### config.mk
export PLATFORM = asap7
export DESIGN_NAME = pc_watch_unit
export DESIGN_NICKNAME = d
export VERILOG_FILES = /design/src/rtl/pc_watch_pkg.sv /design/src/rtl/pc_trace_buf.sv /design/src/rtl/pc_watch_unit.sv
export SDC_FILE = /design/constraint.sdc
export NUM_CORES = 1
export LEC_CHECK = 0
export CAP_MARGIN = 20
export CORE_AREA = 1 1 20.5 20.7
export CORNER = WC
export CTS_BUF_LIST = BUFx4_ASAP7_75t_R BUFx8_ASAP7_75t_R
export CTS_CLUSTER_DIAMETER = 40
export DETAILED_ROUTE_END_ITERATION = 12
export DIE_AREA = 0 0 21.5 21.7
export DONT_BUFFER_PORTS = 1
export PLACE_DENSITY = 0.61
export REMOVE_ABC_BUFFERS = 1
export SLEW_MARGIN = 20
export SYNTH_ARGS = -nofsm -noshare
export SYNTH_HDL_FRONTEND = slang
export SYNTH_HIERARCHICAL = 1
export SYNTH_MINIMUM_KEEP_SIZE = 0
export SYNTH_SLANG_ARGS = --single-unit
### constraint.sdc
# times in ps, capacitances in fF
create_clock -name clk -period 550 [get_ports clk]
set_input_delay 27.5 -clock clk [delete_from_list [all_inputs] [get_ports clk]]
set_output_delay 27.5 -clock clk [all_outputs]
set_load 5 [all_outputs]
### src/rtl/pc_watch_pkg.sv
// Shared types and constants for the PC watch unit.
// Also supplies the default address width macro ADDR_SIZE when the build
// does not define it.
`ifndef ADDR_SIZE
`define ADDR_SIZE 32
`endif

package pc_watch_pkg;

   typedef enum logic {
      RUN    = 1'b0,
      HALTED = 1'b1
   } state_t;

   localparam logic [1:0] CAUSE_NONE  = 2'd0;
   localparam logic [1:0] CAUSE_BP    = 2'd1;
   localparam logic [1:0] CAUSE_STALL = 2'd2;

endpackage

### src/rtl/pc_trace_buf.sv
// Overwriting circular buffer of retired PCs.
// A push into a full buffer drops the oldest entry, so the count saturates
// at DEPTH. rd_data shows the oldest entry combinationally (0 when empty).
// Pop interface: pop is a request taken only when empty is low; a pop while
// empty is ignored; push and pop may coincide in any cycle.
module pc_trace_buf #(
   parameter int ADDR_WIDTH = 32,
   parameter int DEPTH      = 8,
   localparam int PW        = (DEPTH > 1) ? $clog2(DEPTH) : 1,
   localparam int CW        = $clog2(DEPTH) + 1
) (
   input  logic                  clk,
   input  logic                  rstn,
   input  logic                  push,
   input  logic [ADDR_WIDTH-1:0] push_data,
   input  logic                  pop,
   output logic [ADDR_WIDTH-1:0] rd_data,
   output logic                  empty,
   output logic [CW-1:0]         count
);

   localparam logic [CW-1:0] DEPTH_V = CW'(DEPTH);
   localparam logic [CW-1:0] CW_ONE  = CW'(1);
   localparam logic [PW-1:0] PW_ONE  = PW'(1);

   logic [ADDR_WIDTH-1:0] mem_q [DEPTH];
   logic [PW-1:0]         wr_ptr_q, wr_ptr_d;
   logic [PW-1:0]         rd_ptr_q, rd_ptr_d;
   logic [CW-1:0]         count_q, count_d;
   logic                  full;
   logic                  do_pop;

   // Pointer/count update; a push into a full buffer advances the read side too
   always_comb begin
      full     = (count_q == DEPTH_V);
      do_pop   = pop && (count_q != '0);
      wr_ptr_d = wr_ptr_q;
      rd_ptr_d = rd_ptr_q;
      count_d  = count_q;
      if (push) begin
         wr_ptr_d = wr_ptr_q + PW_ONE;
      end
      if (do_pop || (push && full)) begin
         rd_ptr_d = rd_ptr_q + PW_ONE;
      end
      if (push && !do_pop && !full) begin
         count_d = count_q + CW_ONE;
      end else if (!push && do_pop) begin
         count_d = count_q - CW_ONE;
      end
   end

   // Pointer and count registers
   always_ff @(posedge clk or negedge rstn) begin
      if (!rstn) begin
         wr_ptr_q <= '0;
         rd_ptr_q <= '0;
         count_q  <= '0;
      end else begin
         wr_ptr_q <= wr_ptr_d;
         rd_ptr_q <= rd_ptr_d;
         count_q  <= count_d;
      end
   end

   // Entry storage, no reset needed: the count gates visibility
   always_ff @(posedge clk) begin
      if (push) begin
         mem_q[wr_ptr_q] <= push_data;
      end
   end

   assign empty   = (count_q == '0);
   assign count   = count_q;
   assign rd_data = empty ? '0 : mem_q[rd_ptr_q];

endmodule

### src/rtl/pc_watch_unit.sv
// PC watch unit: breakpoint comparators, stall detector, cycle/retire
// counters and an optional retired-PC trace buffer.
// Build option: define PC_TRACE_EN to include the trace buffer; without it
// the trace port reads as permanently empty.
// dbg_state exposes the RUN/HALTED state register.
module pc_watch_unit
   import pc_watch_pkg::*;
#(
   parameter int ADDR_WIDTH  = `ADDR_SIZE,
   parameter int NUM_BP      = 4,
   parameter int CNT_WIDTH   = 32,
   parameter int STALL_LIMIT = 16,
   parameter int TRACE_DEPTH = 8,
   localparam int BP_IW      = (NUM_BP > 1) ? $clog2(NUM_BP) : 1,
   localparam int TC_W       = $clog2(TRACE_DEPTH) + 1
) (
   input  logic                  clk,
   input  logic                  rstn,
   input  logic                  wb_valid,
   input  logic [ADDR_WIDTH-1:0] pc_wb,
   input  logic                  bp_we,
   input  logic [BP_IW-1:0]      bp_idx,
   input  logic [ADDR_WIDTH-1:0] bp_addr,
   input  logic                  bp_arm,
   input  logic                  clear,
   output logic                  halt,
   output logic [1:0]            halt_cause,
   output logic [BP_IW-1:0]      hit_idx,
   output logic [CNT_WIDTH-1:0]  cycle_cnt,
   output logic [CNT_WIDTH-1:0]  retire_cnt,
   input  logic                  trc_rd,
   output logic [ADDR_WIDTH-1:0] trc_data,
   output logic                  trc_empty,
   output logic [TC_W-1:0]       trc_count,
   output logic                  dbg_state
);

   localparam int SC_W = $clog2(STALL_LIMIT + 1);
   localparam logic [CNT_WIDTH-1:0] CNT_MAX  = '1;
   localparam logic [CNT_WIDTH-1:0] CNT_ONE  = CNT_WIDTH'(1);
   localparam logic [SC_W-1:0]      SC_ONE   = SC_W'(1);
   localparam logic [SC_W-1:0]      SC_LIMIT = SC_W'(STALL_LIMIT);

   state_t                state_q, state_d;
   logic [ADDR_WIDTH-1:0] bp_addr_q [NUM_BP];
   logic [ADDR_WIDTH-1:0] bp_addr_d [NUM_BP];
   logic [NUM_BP-1:0]     bp_arm_q, bp_arm_d;
   logic [CNT_WIDTH-1:0]  cycle_q, cycle_d;
   logic [CNT_WIDTH-1:0]  retire_q, retire_d;
   logic [SC_W-1:0]       stall_q, stall_d;
   logic [1:0]            cause_q, cause_d;
   logic [BP_IW-1:0]      hit_idx_q, hit_idx_d;
   logic                  hit;
   logic [BP_IW-1:0]      hit_sel;
   logic                  run_retire;

   // Comparator bank: scanning downwards leaves the lowest armed match selected
   always_comb begin
      hit     = 1'b0;
      hit_sel = '0;
      for (int i = NUM_BP - 1; i >= 0; i--) begin
         if (bp_arm_q[i] && (bp_addr_q[i] == pc_wb)) begin
            hit     = 1'b1;
            hit_sel = BP_IW'(i);
         end
      end
   end

   // Breakpoint table write; out-of-range indices are dropped
   always_comb begin
      bp_addr_d = bp_addr_q;
      bp_arm_d  = bp_arm_q;
      if (bp_we && (int'(bp_idx) < NUM_BP)) begin
         bp_addr_d[bp_idx] = bp_addr;
         bp_arm_d[bp_idx]  = bp_arm;
      end
   end

   // RUN/HALTED next state, counters and halt reason; clear overrides all
   always_comb begin
      state_d    = state_q;
      cycle_d    = cycle_q;
      retire_d   = retire_q;
      stall_d    = stall_q;
      cause_d    = cause_q;
      hit_idx_d  = hit_idx_q;
      run_retire = 1'b0;
      if (clear) begin
         state_d   = RUN;
         cycle_d   = '0;
         retire_d  = '0;
         stall_d   = '0;
         cause_d   = CAUSE_NONE;
         hit_idx_d = '0;
      end else if (state_q == RUN) begin
         if (cycle_q != CNT_MAX) begin
            cycle_d = cycle_q + CNT_ONE;
         end
         if (wb_valid) begin
            run_retire = 1'b1;
            stall_d    = '0;
            if (retire_q != CNT_MAX) begin
               retire_d = retire_q + CNT_ONE;
            end
            if (hit) begin
               state_d   = HALTED;
               cause_d   = CAUSE_BP;
               hit_idx_d = hit_sel;
            end
         end else begin
            stall_d = stall_q + SC_ONE;
            if (stall_d == SC_LIMIT) begin
               state_d   = HALTED;
               cause_d   = CAUSE_STALL;
               hit_idx_d = '0;
            end
         end
      end
   end

   // State, counter and breakpoint registers
   always_ff @(posedge clk or negedge rstn) begin
      if (!rstn) begin
         state_q   <= RUN;
         cycle_q   <= '0;
         retire_q  <= '0;
         stall_q   <= '0;
         cause_q   <= CAUSE_NONE;
         hit_idx_q <= '0;
         bp_arm_q  <= '0;
         for (int i = 0; i < NUM_BP; i++) begin
            bp_addr_q[i] <= '0;
         end
      end else begin
         state_q   <= state_d;
         cycle_q   <= cycle_d;
         retire_q  <= retire_d;
         stall_q   <= stall_d;
         cause_q   <= cause_d;
         hit_idx_q <= hit_idx_d;
         bp_arm_q  <= bp_arm_d;
         bp_addr_q <= bp_addr_d;
      end
   end

   assign halt       = (state_q == HALTED);
   assign halt_cause = cause_q;
   assign hit_idx    = hit_idx_q;
   assign cycle_cnt  = cycle_q;
   assign retire_cnt = retire_q;
   assign dbg_state  = state_q;

`ifdef PC_TRACE_EN
   pc_trace_buf #(
      .ADDR_WIDTH (ADDR_WIDTH),
      .DEPTH      (TRACE_DEPTH)
   ) u_trace (
      .clk       (clk),
      .rstn      (rstn),
      .push      (run_retire),
      .push_data (pc_wb),
      .pop       (trc_rd),
      .rd_data   (trc_data),
      .empty     (trc_empty),
      .count     (trc_count)
   );
`else
   logic unused_trace;
   assign unused_trace = trc_rd ^ run_retire;
   assign trc_data     = '0;
   assign trc_empty    = 1'b1;
   assign trc_count    = '0;
`endif

endmodule
# ---- Word level (Yosys, flattened, before mapping)
# Index checks and enable logic that the tools add are counted.
dict set report totals {
  mem_bits_ro 0
  ramBits 0
  input_bits 73
  register_bits 206
  word_cells 80
  n_memories 0
  latch_bits 0
  output_inout_bits 107
}
dict set report op_classes {
  muxes 39
  n_eq_ne 9
  mul 0
  magnitude_cmp 4
  reduce_logical 13
  bitwise 1
  n_div 0
  shifts 0
  add_sub_neg 3
}
# cell count
set op_table {}
lappend op_table {{32-bit 2-to-1 mux} 8}
lappend op_table {{128-bit bitwise mux} 1}
lappend op_table {{32-bit == test} 4}
lappend op_table {{32-bit by 1-bit adder with 32-bit output (second input constant)} 2}
lappend op_table {{32-bit demux with 2-bit select} 1}
lappend op_table {{32-bit inequality test (second input constant)} 2}
lappend op_table {{2-bit 2-to-1 mux} 14}
lappend op_table {{5-bit 2-to-1 mux} 3}
lappend op_table {{1-bit 2-to-1 mux} 10}
lappend op_table {{1-bit logical AND} 6}
lappend op_table {{3-bit AND reduction} 2}
lappend op_table {{2-bit nonzero test} 3}
lappend op_table {{5-bit by 1-bit adder with 5-bit output (second input constant)} 1}
lappend op_table {{5-bit == test (second input constant)} 1}
lappend op_table {{4-bit bitwise mux} 1}
lappend op_table {{3-bit >= comparator (second input constant)} 1}
lappend op_table {{2-bit by 3-bit less-than comparator with 1-bit output (second input constant)} 1}
lappend op_table {{3-bit by 1-bit less-than comparator with 1-bit output (second input constant)} 1}
lappend op_table {{3-bit by 1-bit inequality test with 1-bit output (second input constant)} 1}
lappend op_table {{2-bit NOT with 3-bit output} 1}
lappend op_table {{3-bit nonzero test} 1}
lappend op_table {{1-bit demux with 2-bit select} 1}
lappend op_table {{2-bit by 1-bit >= comparator with 1-bit output (second input constant)} 1}
lappend op_table {{2-bit inequality test (second input constant)} 1}
lappend op_table {{2-bit AND reduction} 1}

# ---- Logic depth before layout (Yosys ltp)
# Gate-level depths: netlist of run 1.
dict set report depth {
  depth_word 10
  depth_mapped 9
  mapped_depth_nobuf 7
}

# ---- Worst setup path before layout of run 1
# No wires, ideal clock.
dict set report synth_path {
  path_type {flip-flop to flip-flop}
  startpoint {register cycle_q[1], in the netlist cycle_cnt[1]}
  endpoint {register cycle_q[4], in the netlist cycle_cnt[4]}
  required_time_ps 513.4
  period_less_slack_ps 602.0
  setup_ps 36.6
  stages_incl_launch_ff 9
  n_path_buf 1
  arrival_ps 565.5
  slack_ps -52.0
  path_cell_list {DFFASRHQNx1 > OR4x1 > OR5x1 > OR5x1 > OAI21x1 > BUFx6f > OR2x2 > XNOR2x2 > NOR2x1}
}
dict set report synth_via {
  elab_chain_cells 4
  elab_cells_between_ends 7
  cone_classes {add/sub (1); eq/ne (1); mux (3); reduce/logical (2)}
}
# item line
set synth_rtl {}
lappend synth_rtl {{start, declared} pc_watch_unit.sv:48} ;# logic [CNT_WIDTH-1:0] cycle_q, cycle_d;
lappend synth_rtl {{start signal, assigned} pc_watch_unit.sv:136} ;# cycle_q <= cycle_d;
lappend synth_rtl {{32-bit by 1-bit adder with 32-bit output} pc_watch_unit.sv:97} ;# cycle_d = cycle_q + CNT_ONE;
lappend synth_rtl {{32-bit 2-to-1 mux} pc_watch_unit.sv:96} ;# if (cycle_q != CNT_MAX) begin
lappend synth_rtl {{32-bit 2-to-1 mux} pc_watch_unit.sv:95} ;# end else if (state_q == RUN) begin
lappend synth_rtl {{32-bit 2-to-1 mux} pc_watch_unit.sv:88} ;# if (clear) begin
# Several ways; a longest one is shown, not always the timed one. The select of a mux whose other input is x is not followed.
# A chain may end at the register's enable or synchronous reset.

# ---- Worst setup path in the final report of run 1
dict set report layout_path {
  startpoint {register cycle_q[3], in the netlist cycle_cnt[3]}
  endpoint {register cycle_q[25], in the netlist cycle_cnt[25]}
}
# The elaborated chain is that of the path after synthesis.

==> summary.txt, run 1 <==
Failing checks -> negative setup slack
Post-Route Skew -> 11.9 ps
Critical Path AT -> 673 ps
Gr ovfl total -> 0
FP Rows -> 72
Vias in the first global route -> 11659
Tmin final -> 562 ps
Outcome -> finished with violations
Fill cells -> 1988
Tightest Hold Check Type -> input port to register
Largest family of logic cells by synthesized area -> simple AND/OR/NAND/NOR gates
Slowest-stage cell, CP -> DFFASRHQNx1
Cells after synthesis -> 1154
# clock sinks -> 206
Htree depth -> 1
Core ar. -> 378 um2
Global-route wire length before repair -> 6330 um
Crit path max-delay family -> simple AND/OR/NAND/NOR gates
GPL Wtd Cong -> 0.575
Worst VDD drop -> 1.65 mV
Setup TNS -> -21.9 ps
MaxCap Viol Count -> 0
Area growth, synth to finish -> 23.9%
Worst slew pin tran -> 249 ps
Mean area per synthesized cell -> 0.146 um2
Synth top area cells -> DFFASRHQNx1 (46%), AO21x1 (9.0%), NOR2x1 (8.7%), XNOR2x2 (5.4%), BUFx2 (4.4%)
# DRC -> 0
Clock slew at reported path FFs -> 22 ps
Fmax -> 1780 MHz
Crit-path max FO -> 3
Dpl cells -> 1507
Count of input and output buffers -> 0
Post-synthesis simple-gate area fraction -> 20.9%
Lkg Pwr -> 2000 nW
# diodes -> 0
Crit-path cells -> OR4x1 -> OR5x1 -> BUFx3 -> OR5x1 -> OR2x2 -> OR4x1 -> XNOR2x2 -> AND2x2
DP Worst Slack -> -15.1 ps
Register area share after synthesis -> 46.3%
GRT Util Overall -> 10.5%
Nets -> 1737
CP Class -> register to register
Final Power -> 0.863 mW
Clock root cell -> BUFx4
Finished layout cell area -> 209 um2
Post-route insts no fill -> 1820
TritonCTS Buffers -> 27
CTS tree -> built
Distinct cells, synth -> 40
Routed Antenna Nets -> 0
Crit end category -> register
HPWL after DPL -> 2880 um
Clock Latency Late Sink -> 146 ps
Seq cells post-synth -> 206
RSZ-0062 raised after global routing -> yes
Per-cell routed wire length -> 2.28 um
Die ar. -> 467 um2
Count leader, synth -> DFFASRHQNx1
Worst setup margin -> -11.6 ps
Most frequent cells after synthesis -> DFFASRHQNx1 (206), AO21x1 (173), NOR2x1 (167)
CTS max path bufs -> 3
Die W -> 21.5 um
Top-area cell type share of the netlist area -> 46.3%
Final hold slack -> 5.19 ps
P per Cell Area -> 4130 nW/um2
Via count -> 12702
Ys Warns -> 32
DIE HEIGHT -> 21.7 um
Synth area leader -> DFFASRHQNx1
Initial Util -> 44.6%
Fin. max-slew vios -> 0
Fin crit share -> 102%
Via/cell ratio -> 6.98
Asr flop ratio synth -> 100%
Placed inst area -> 181 um2
Count of final setup violators -> 3
Final hold viol count -> 0
Total Wirelength -> 4150 um
Area share of fa/ha/maj cells after synthesis -> 0%
Synth Flop Type -> DFFASRHQNx1
Compound-gate portion of the synthesized area -> 17.4%
Initial drt markers -> 237
Worst EP required -> 662 ps
Largest net degree at the start of global routing -> 155
CP bufs+invs -> 1
Top-level I/O count -> 180
CP startpoint kind -> register
XOR/XNOR Fraction of Synth Area -> 8.48%
Layout cell share with drive strength beyond 1 -> 33.6%
Synth Cell Area -> 168 um2
Slew headroom -> 22.3%
Final Util -> 55.2%
Max stage delay on crit path -> 95 ps
Drt pass-1 iters -> 4
[where the power goes]
| part | switching, mW | internal (mW) |
|---|---|---|
| sequential | 0.0409 | 0.304 |
| combinational | 0.0963 | 0.129 |
| clock | 0.121 | 0.169 |
| total | 0.258 | 0.602 |
[final cells by class]
type	count	area (um2)	area share (%)
inverter	90	3.95	1.89
tap	144	4.20	2.01
clock buffer	40	6.27	3.00
clock inverter	1	0.0583	0.0279
timing repair buffer	344	26.8	12.8
sequential	206	78.1	37.4
multi-input combinational	752	78.7	37.7
tie	243	10.6	5.09
[cells by family after synthesis]
group,after synthesis
and+or+nand+nor,380
xor gates and xnor gates,89
buffers and inverters,194
other,2
DFF,206
AOI/OAI and AO/OA,283
[state kept, by name, summed over array words and instances (netlist names)]
register	flops
stall_q	5
dbg_state	1
hit_idx	2
bp_addr_q	128
bp_arm_q	4
cycle_cnt	32
retire_cnt	32
halt_cause	2
[tightest hold or removal path, delay by kind of cell]
| kind | cells | cell delay (ps) |
|---|---|---|
| simple gates | 1 | 69 |
| compound gates | 1 | 50 |
| buf+inv | 1 | 26 |
[layout by cell type (no fill, tap or decap), types with 8 or more instances in the layout]
master,n
OA21x2,23
INVx1,89
OR2x2,16
NOR2x1,167
NAND2x1,27
TIEHIx1,207
AND4x1,20
OR5x1,21
DFFASRHQNx1,206
BUFx8,31
OAI21x1,19
BUFx4,10
XNOR2x2,57
OAI22x1,11
AOI21x1,8
AOI22x1,8
TIELOx1,36
OA211x2,15
AND2x2,22
OR4x1,29
BUFx2,323
AND3x1,31
AO21x1,173
OR3x1,33
XOR2x2,31
[final timing paths]
check                      depth (start not counted)                 startpoint  slack [ps]                        end
min in group asynchronous                          7                       rstn          25  cycle_cnt[28]$_DFFE_PN0P_
setup reg to reg                                   8   cycle_cnt[3]$_DFFE_PN0P_         -12  cycle_cnt[25]$_DFFE_PN0P_
hold / removal                                     3                  bp_idx[0]           5  bp_addr_q[85]$_DFFE_PN0P_
setup / recovery                                   8   cycle_cnt[3]$_DFFE_PN0P_         -12  cycle_cnt[25]$_DFFE_PN0P_
hold reg to reg                                    1  cycle_cnt[31]$_DFFE_PN0P_          90  cycle_cnt[31]$_DFFE_PN0P_
max in group asynchronous                          9                       rstn         341    bp_arm_q[1]$_DFFE_PN0P_
[repair_timing]
action | in CTS | in global routing
hold endpoints to repair | 390 | 37
endpoints found under the setup margin | 13 | 20
pin swaps | 10 | 7
setup buffers | 5 | 5
hold buffers | 250 | 8
[layer usage]
| metal | wire (um) | part of all wire [%] | global-route usage (%) |
|---|---|---|---|
| M7 | 0 | 0 | 0 |
| M6 | 0 | 0 | 0 |
| M5 | 157 | 3.8 | 2.43 |
| M4 | 432 | 10 | 3.28 |
| M3 | 2090 | 50 | 22.2 |
| M2 | 1470 | 35 | 23.5 |
(Power assumes the default switching activity.)
==> inputs of run 2 (changes only) <==
- CELL_PAD_IN_SITES_DETAIL_PLACEMENT: not set -> 2
- CELL_PAD_IN_SITES_GLOBAL_PLACEMENT: not set -> 2
- CORE_AREA: 1 1 20.5 20.7 -> 1 1 21.7 21.9
- DIE_AREA: 0 0 21.5 21.7 -> 0 0 22.7 22.9
- PLACE_DENSITY: 0.61 -> 0.76
- REMOVE_ABC_BUFFERS: 1 -> not set
- SYNTH_HIERARCHICAL: 1 -> not set
- SYNTH_MINIMUM_KEEP_SIZE: 0 -> not set
==> run 2 against run 1 <==
Against the previous run:
- sequential power is essentially flat
- clock power rose by 14%
- maximum frequency decreased by 1.4%
- sequential share of layout area down 0.38 points
- first-iteration DRC count shrank 5.9%
- cell count is 1.2% higher
- the run still ends with negative setup slack unresolved
- critical path type unchanged
- synthesized area stayed put
- count of clock-buffer cells in the layout increased by 6
- register-to-register slack lost 8 ps
- largest power group unchanged
- combinational power is 4% higher
- largest cell class unchanged
==> summary.txt, run 2 <==
Crit path max-delay family -> simple AND/OR/NAND/NOR gates
Initial Util -> 39.3%
Crit-path cells -> OR4x1 -> OR5x1 -> OR5x1 -> BUFx2 -> OAI22x1 -> OR5x1 -> XNOR2x2 -> AND2x2
Layout cell share with drive strength beyond 1 -> 34.2%
RSZ-0062 raised after global routing -> yes
Fill cells -> 2852
R2R Path Start -> cycle_cnt[0]$_DFFE_PN0P_
Lkg Pwr -> 2030 nW
Routed Antenna Nets -> 0
Clock Latency Late Sink -> 150 ps
Hold_sp -> pc_wb[1]
Die W -> 22.7 um
Worst VDD drop -> 1.37 mV
Asr flop ratio synth -> 100%
Outcome -> finished with violations
Htree depth -> 1
FP Rows -> 77
CTS tree -> built
Fmax -> 1760 MHz
Count leader, synth -> DFFASRHQNx1
Gr ovfl total -> 0
Final Power -> 0.911 mW
GRT Util Overall -> 11.5%
Clock slew at reported path FFs -> 23 ps
Clock root cell -> BUFx4
CTS max path bufs -> 3
CP Class -> register to register
CP bufs+invs -> 1
Slowest-stage cell, CP -> OR5x1
Tightest Hold Check Type -> input port to register
DIE HEIGHT -> 22.9 um
P per Cell Area -> 4320 nW/um2
Synth area leader -> DFFASRHQNx1
Post-route insts no fill -> 1842
Tmin final -> 569 ps
Critical Path AT -> 685 ps
Fin. max-slew vios -> 0
Crit end category -> register
Ys Warns -> 1
Dpl cells -> 1517
Hold Path Depth -> 6
MaxCap Viol Count -> 0
Nets -> 1744
Worst EP required -> 666 ps
Max stage delay on crit path -> 94 ps
TritonCTS Buffers -> 28
Most frequent CP cell -> OR5x1
Via/cell ratio -> 7.15
Synth top area cells -> DFFASRHQNx1 (46%), AO21x1 (9.0%), NOR2x1 (8.7%), XNOR2x2 (5.4%), BUFx2 (4.4%)
Worst R2R Path Depth -> 8
Cells after synthesis -> 1154
Failing checks -> negative setup slack
Area growth, synth to finish -> 25.2%
Critical R2R Capture -> cycle_cnt[19]$_DFFE_PN0P_
GPL Wtd Cong -> 0.570
Most frequent cells in the layout -> BUFx2 (328), TIEHIx1 (207), DFFASRHQNx1 (206)
Total Wirelength -> 5070 um
CP startpoint kind -> register
Crit-path max FO -> 4
Count of input and output buffers -> 0
Mean area per synthesized cell -> 0.146 um2
# diodes -> 0
Synth Flop Type -> DFFASRHQNx1
Critical path depth -> 8
Via count -> 13176
Slew headroom -> 32.6%
Vias in the first global route -> 12803
Synth Cell Area -> 168 um2
HPWL after DPL -> 3350 um
Largest reg by FF count -> bp_addr_q
Max reg flops -> 128
Global-route wire length before repair -> 7510 um
Count of final setup violators -> 18
Fin crit share -> 104%
Post-Route Skew -> 14.9 ps
Die ar. -> 520 um2
Most frequent cells after synthesis -> DFFASRHQNx1 (206), AO21x1 (173), NOR2x1 (167)
Core ar. -> 429 um2
# clock sinks -> 206
Largest net degree at the start of global routing -> 162
Final hold slack -> 11.4 ps
Seq cells post-synth -> 206
Top-area cell type share of the netlist area -> 46.3%
Worst setup margin -> -19.4 ps
Drt pass-1 iters -> 4
Reg2reg setup slack -> -19 ps
Register area share after synthesis -> 46.3%
Top-level I/O count -> 180
Commonest non-fill, non-tap cell in the layout -> BUFx2
Initial drt markers -> 223
# DRC -> 0
Distinct cells, synth -> 40
Worst slew pin tran -> 216 ps
Final hold viol count -> 0
Hold EP -> dbg_state$_DFF_PN0_
Per-cell routed wire length -> 2.75 um
run 2: worst max-delay path by stage:
stage	start	endpoint	slack [ps]
finish	cycle_cnt[0]$_DFFE_PN0P_	cycle_cnt[19]$_DFFE_PN0P_	-19
global route	cycle_cnt[0]$_DFFE_PN0P_	cycle_cnt[19]$_DFFE_PN0P_	-35
CTS	cycle_cnt[0]$_DFFE_PN0P_	cycle_cnt[25]$_DFFE_PN0P_	-21
detailed placement	cycle_cnt[3]$_DFFE_PN0P_	cycle_cnt[25]$_DFFE_PN0P_	-18
global placement	cycle_cnt[2]$_DFFE_PN0P_	cycle_cnt[25]$_DFFE_PN0P_	-11
floorplan	cycle_cnt[1]$_DFFE_PN0P_	cycle_cnt[4]$_DFFE_PN0P_	-47
run 2: through the flow:
stage               setup WS [ps]  utilization [%]  setup TNS [ps]  area [um2]
global placement            -11.1             42.4           -11.1         182
finish                      -19.4             49.2            -141         211
floorplan                   -47.4                -            -609         179
CTS                         -21.2             48.8            -205         209
detailed placement          -18.3             42.4            -101         182
global route                -34.6             49.2            -466         211
run 2: what timing repair did:
item                                    4_1_cts  5_1_grt
endpoints found under the hold margin       411       50
pin swaps                                    11        5
endpoints found under the setup margin       16       25
hold buffers                                259        9
cloned                                        1        0
setup buffers                                 5        2
run 2: cell type report:
cell class | count | area, um2 | area share, %
inverter | 90 | 3.98 | 1.89
clock buffer | 46 | 7.39 | 3.51
tie | 243 | 10.6 | 5.04
timing repair buffer | 350 | 27.3 | 12.9
clock inverter | 1 | 0.0583 | 0.0277
sequential | 206 | 78.1 | 37.0
tap | 154 | 4.49 | 2.13
multi-input combinational | 752 | 78.9 | 37.4
run 2: per-layer routing:
layer | up-vias | routed length, um | part of all wire (%) | GRT usage (%)
M1 | 4677 | - | - | -
M2 | 7585 | 1690 | 33 | 23.8
M3 | 742 | 2700 | 53 | 26.0
M4 | 172 | 443 | 8.7 | 2.86
M5 | 0 | 235 | 4.6 | 3.26
M6 | 0 | 0 | 0 | 0
M7 | - | 0 | 0 | 0
run 2: tightest hold or removal path, delay by kind of cell:
kind / cells / cell delay [ps]
simple gates: 2 / 59
compound gates: 4 / 90
run 2: cell families (layout without fill, tap and decap cells):
logic type,Yosys count,in the layout,synth area share [%]
and+or+nand+nor,380,380,20.9
AOI/OAI and AO/OA,283,283,17.4
DFF,206,206,46.3
buffers and inverters,194,487,6.89
xor gates and xnor gates,89,89,8.48
other,2,243,0.0519
run 2: power breakdown:
| part | switching [mW] | total (mW) | internal (mW) |
|---|---|---|---|
| registers | 0.0416 | 0.346 | 0.304 |
| logic | 0.103 | 0.235 | 0.131 |
| clock network | 0.130 | 0.330 | 0.200 |
==> inputs of run 3 (changes only) <==
- ABC_AREA: not set -> 1
- CORE_AREA: 1 1 21.7 21.9 -> 1 1 25 25.2
- DIE_AREA: 0 0 22.7 22.9 -> 0 0 26 26.2
- PLACE_DENSITY: 0.76 -> 0.77
==> run 3 against run 2 <==
Against the previous run:
- the run now ends clean
- synthesized area is 32% higher
- non-clock buffer count is 4 higher
- clock skew fell by 4.7 ps
- synthesized cell count up 49%
- global-route usage is 0.57 points higher
- utilization decreased by 3.0 points
- sequential power increased by 9.5%
- first-iteration DRC count is 22% higher
- critical path depth grew 4
- cell count grew 32%
- clock power up 4%
- critical path type unchanged
- highest routed layer unchanged
==> summary.txt, run 3 <==
Core ar. -> 575 um2
Gr ovfl total -> 0
Tightest Hold Check Type -> input port to register
Total Wirelength -> 7080 um
Final hold slack -> 9.22 ps
Distinct cells, synth -> 42
Synth area leader -> DFFASRHQNx1
Synth top area cells -> DFFASRHQNx1 (35%), NOR2x1 (11%), NAND2x1 (10%), XOR2x2 (5.5%), AO21x1 (4.4%)
Worst slew pin tran -> 228 ps
Worst R2R Path Depth -> 12
Hold_sp -> clear
Dpl cells -> 2114
Count leader, synth -> NOR2x1
MaxCap Viol Count -> 0
Via/cell ratio -> 7.15
Finished layout cell area -> 265 um2
TritonCTS Buffers -> 29
Synth Flop Type -> DFFASRHQNx1
Clock Latency Late Sink -> 129 ps
Top-level I/O count -> 180
Lkg Pwr -> 2620 nW
Cells after synthesis -> 1725
Placed inst area -> 236 um2
Routed Antenna Nets -> 0
Crit-path cells -> INVx2 -> NAND2x2 -> NOR2x2 -> AND3x4 -> NAND3x2 -> NOR3x2 -> NAND3x2 -> NOR3x2 -> NOR2x2 -> BUFx3 -> BUFx2 -> OAI21x1
# clock sinks -> 206
Crit-path max FO -> 6
DP Worst Slack -> -6.39 ps
Initial drt markers -> 273
Top-area cell type share of the netlist area -> 35.1%
Final Power -> 1.12 mW
Worst VDD drop -> 1.68 mV
Post-route insts no fill -> 2431
Setup TNS -> 0 ps
Htree depth -> 1
GRT Util Overall -> 12.1%
Largest reg by FF count -> bp_addr_q
CP Class -> register to register
CTS max path bufs -> 3
Critical Path AT -> 666 ps
# DRC -> 0
Seq cells post-synth -> 206
CTS tree -> built
Layout cell share with drive strength beyond 1 -> 31.2%
Nets -> 2306
Per-cell routed wire length -> 2.91 um
# diodes -> 0
DIE HEIGHT -> 26.2 um
Reg2reg setup slack -> 3 ps
Register Area -> 78.1 um2
Fin. max-slew vios -> 0
HPWL after DPL -> 5160 um
P per Cell Area -> 4210 nW/um2
Via count -> 17375
R2R Path Start -> cycle_cnt[0]$_DFFE_PN0P_
Critical R2R Capture -> cycle_cnt[2]$_DFFE_PN0P_
Outcome -> completed
Fill cells -> 3871
Slowest-stage cell, CP -> DFFASRHQNx1
Count of input and output buffers -> 0
Commonest non-fill, non-tap cell in the layout -> BUFx2
Most frequent cells in the layout -> BUFx2 (328), NOR2x1 (280), NAND2x1 (265)
Die ar. -> 681 um2
Max reg flops -> 128
Largest net degree at the start of global routing -> 201
GPL Wtd Cong -> 0.584
Clock root cell -> BUFx8
Post-Route Skew -> 10.2 ps
Asr flop ratio synth -> 100%
Hold EP -> cycle_cnt[30]$_DFFE_PN0P_
Final hold viol count -> 0
Count of final setup violators -> 0
Initial Util -> 38.8%
Max stage delay on crit path -> 94 ps
Register area share after synthesis -> 35.1%
Die W -> 26 um
Drt pass-1 iters -> 4
Hold Path Depth -> 6
Synth Cell Area -> 223 um2
Crit end category -> register
Area of the multi-input gates -> 128 um2
Fmax -> 1830 MHz
Slew headroom -> 28.6%
Global-route wire length before repair -> 10000 um
Worst setup margin -> 3.40 ps
Ys Warns -> 1
CP startpoint kind -> register
Final Util -> 46.2%
Area growth, synth to finish -> 19.1%
Clock slew at reported path FFs -> 21 ps
Most frequent cells after synthesis -> NOR2x1 (280), NAND2x1 (266), DFFASRHQNx1 (206)
Worst EP required -> 670 ps
Tmin final -> 547 ps
Vias in the first global route -> 16282
Fin crit share -> 99.4%
Mean area per synthesized cell -> 0.129 um2
FP Rows -> 89
run 3: cell count changes after synthesis, sizes merged, moves of 52 or more:
cell	change
AO21	-61
INV	+69
NAND2	+245
NOR2	+120
OA21	+73
OAI21	+52
run 3: cell type report:
class | count | area share (%)
tie cells | 243 | 4.01
multi-input cells | 1240 | 48.4
repair buffers | 354 | 10.6
clock inverters | 5 | 0.143
clock buffers | 46 | 2.79
well taps | 178 | 1.96
inverters | 159 | 2.68
flip-flops and latches | 206 | 29.4
run 3: metal layers:
layer	vias up	share of wire (%)	wire length, um	GRT usage [%]
M1	6293	-	-	-
M2	10072	36	2580	26.5
M3	855	52	3680	26.6
M4	155	8.6	611	3.21
M5	0	3.0	214	2.34
M6	0	0	0	0
M7	-	0	0	0
run 3: kinds of logic after synthesis:
logic type / after synthesis / synth area share [%]
flip-flops: 206 / 35.1
AO/OA/AOI/OAI: 345 / 16.5
buffers and inverters: 277 / 7.32
other: 2 / 0.0393
AND/OR/NAND/NOR: 798 / 34.1
XOR/XNOR: 97 / 6.98
run 3: report_power, final:
group          leakage (nW)  switching (mW)  internal, mW  total (mW)
Sequential              467          0.0599         0.319       0.379
Combinational          2010           0.201         0.191       0.394
Clock                   143           0.141         0.202       0.343
run 3: worst max-delay path by stage:
stage / cells after the start / startpoint / endpoint / slack [ps]
4_1_cts: 14 / retire_cnt[1]$_DFFE_PN0P_ / retire_cnt[2]$_DFFE_PN0P_ / -3
2_1_floorplan: 15 / retire_cnt[1]$_DFFE_PN0P_ / retire_cnt[15]$_DFFE_PN0P_ / -54
3_3_place_gp: 14 / retire_cnt[1]$_DFFE_PN0P_ / retire_cnt[2]$_DFFE_PN0P_ / 6
6_report: 12 / cycle_cnt[0]$_DFFE_PN0P_ / cycle_cnt[2]$_DFFE_PN0P_ / 3
5_1_grt: 12 / cycle_cnt[0]$_DFFE_PN0P_ / cycle_cnt[19]$_DFFE_PN0P_ / -14
3_5_place_dp: 14 / retire_cnt[1]$_DFFE_PN0P_ / retire_cnt[2]$_DFFE_PN0P_ / -6
run 3: what timing repair did:
action / in CTS / in global routing
cloned: 0 / 2
endpoints found under the setup margin: 10 / 56
endpoints found under the hold margin: 374 / 79
hold buffers: 217 / 14
setup buffers: 3 / 24
pin swaps: 0 / 8
run 3: critical path: cells and delay by family, from the launching register on:
family	cells	cell delay, ps
flip-flops	1	94
AO/OA/AOI/OAI	1	16
buffers and inverters	3	112
AND/OR/NAND/NOR	8	312
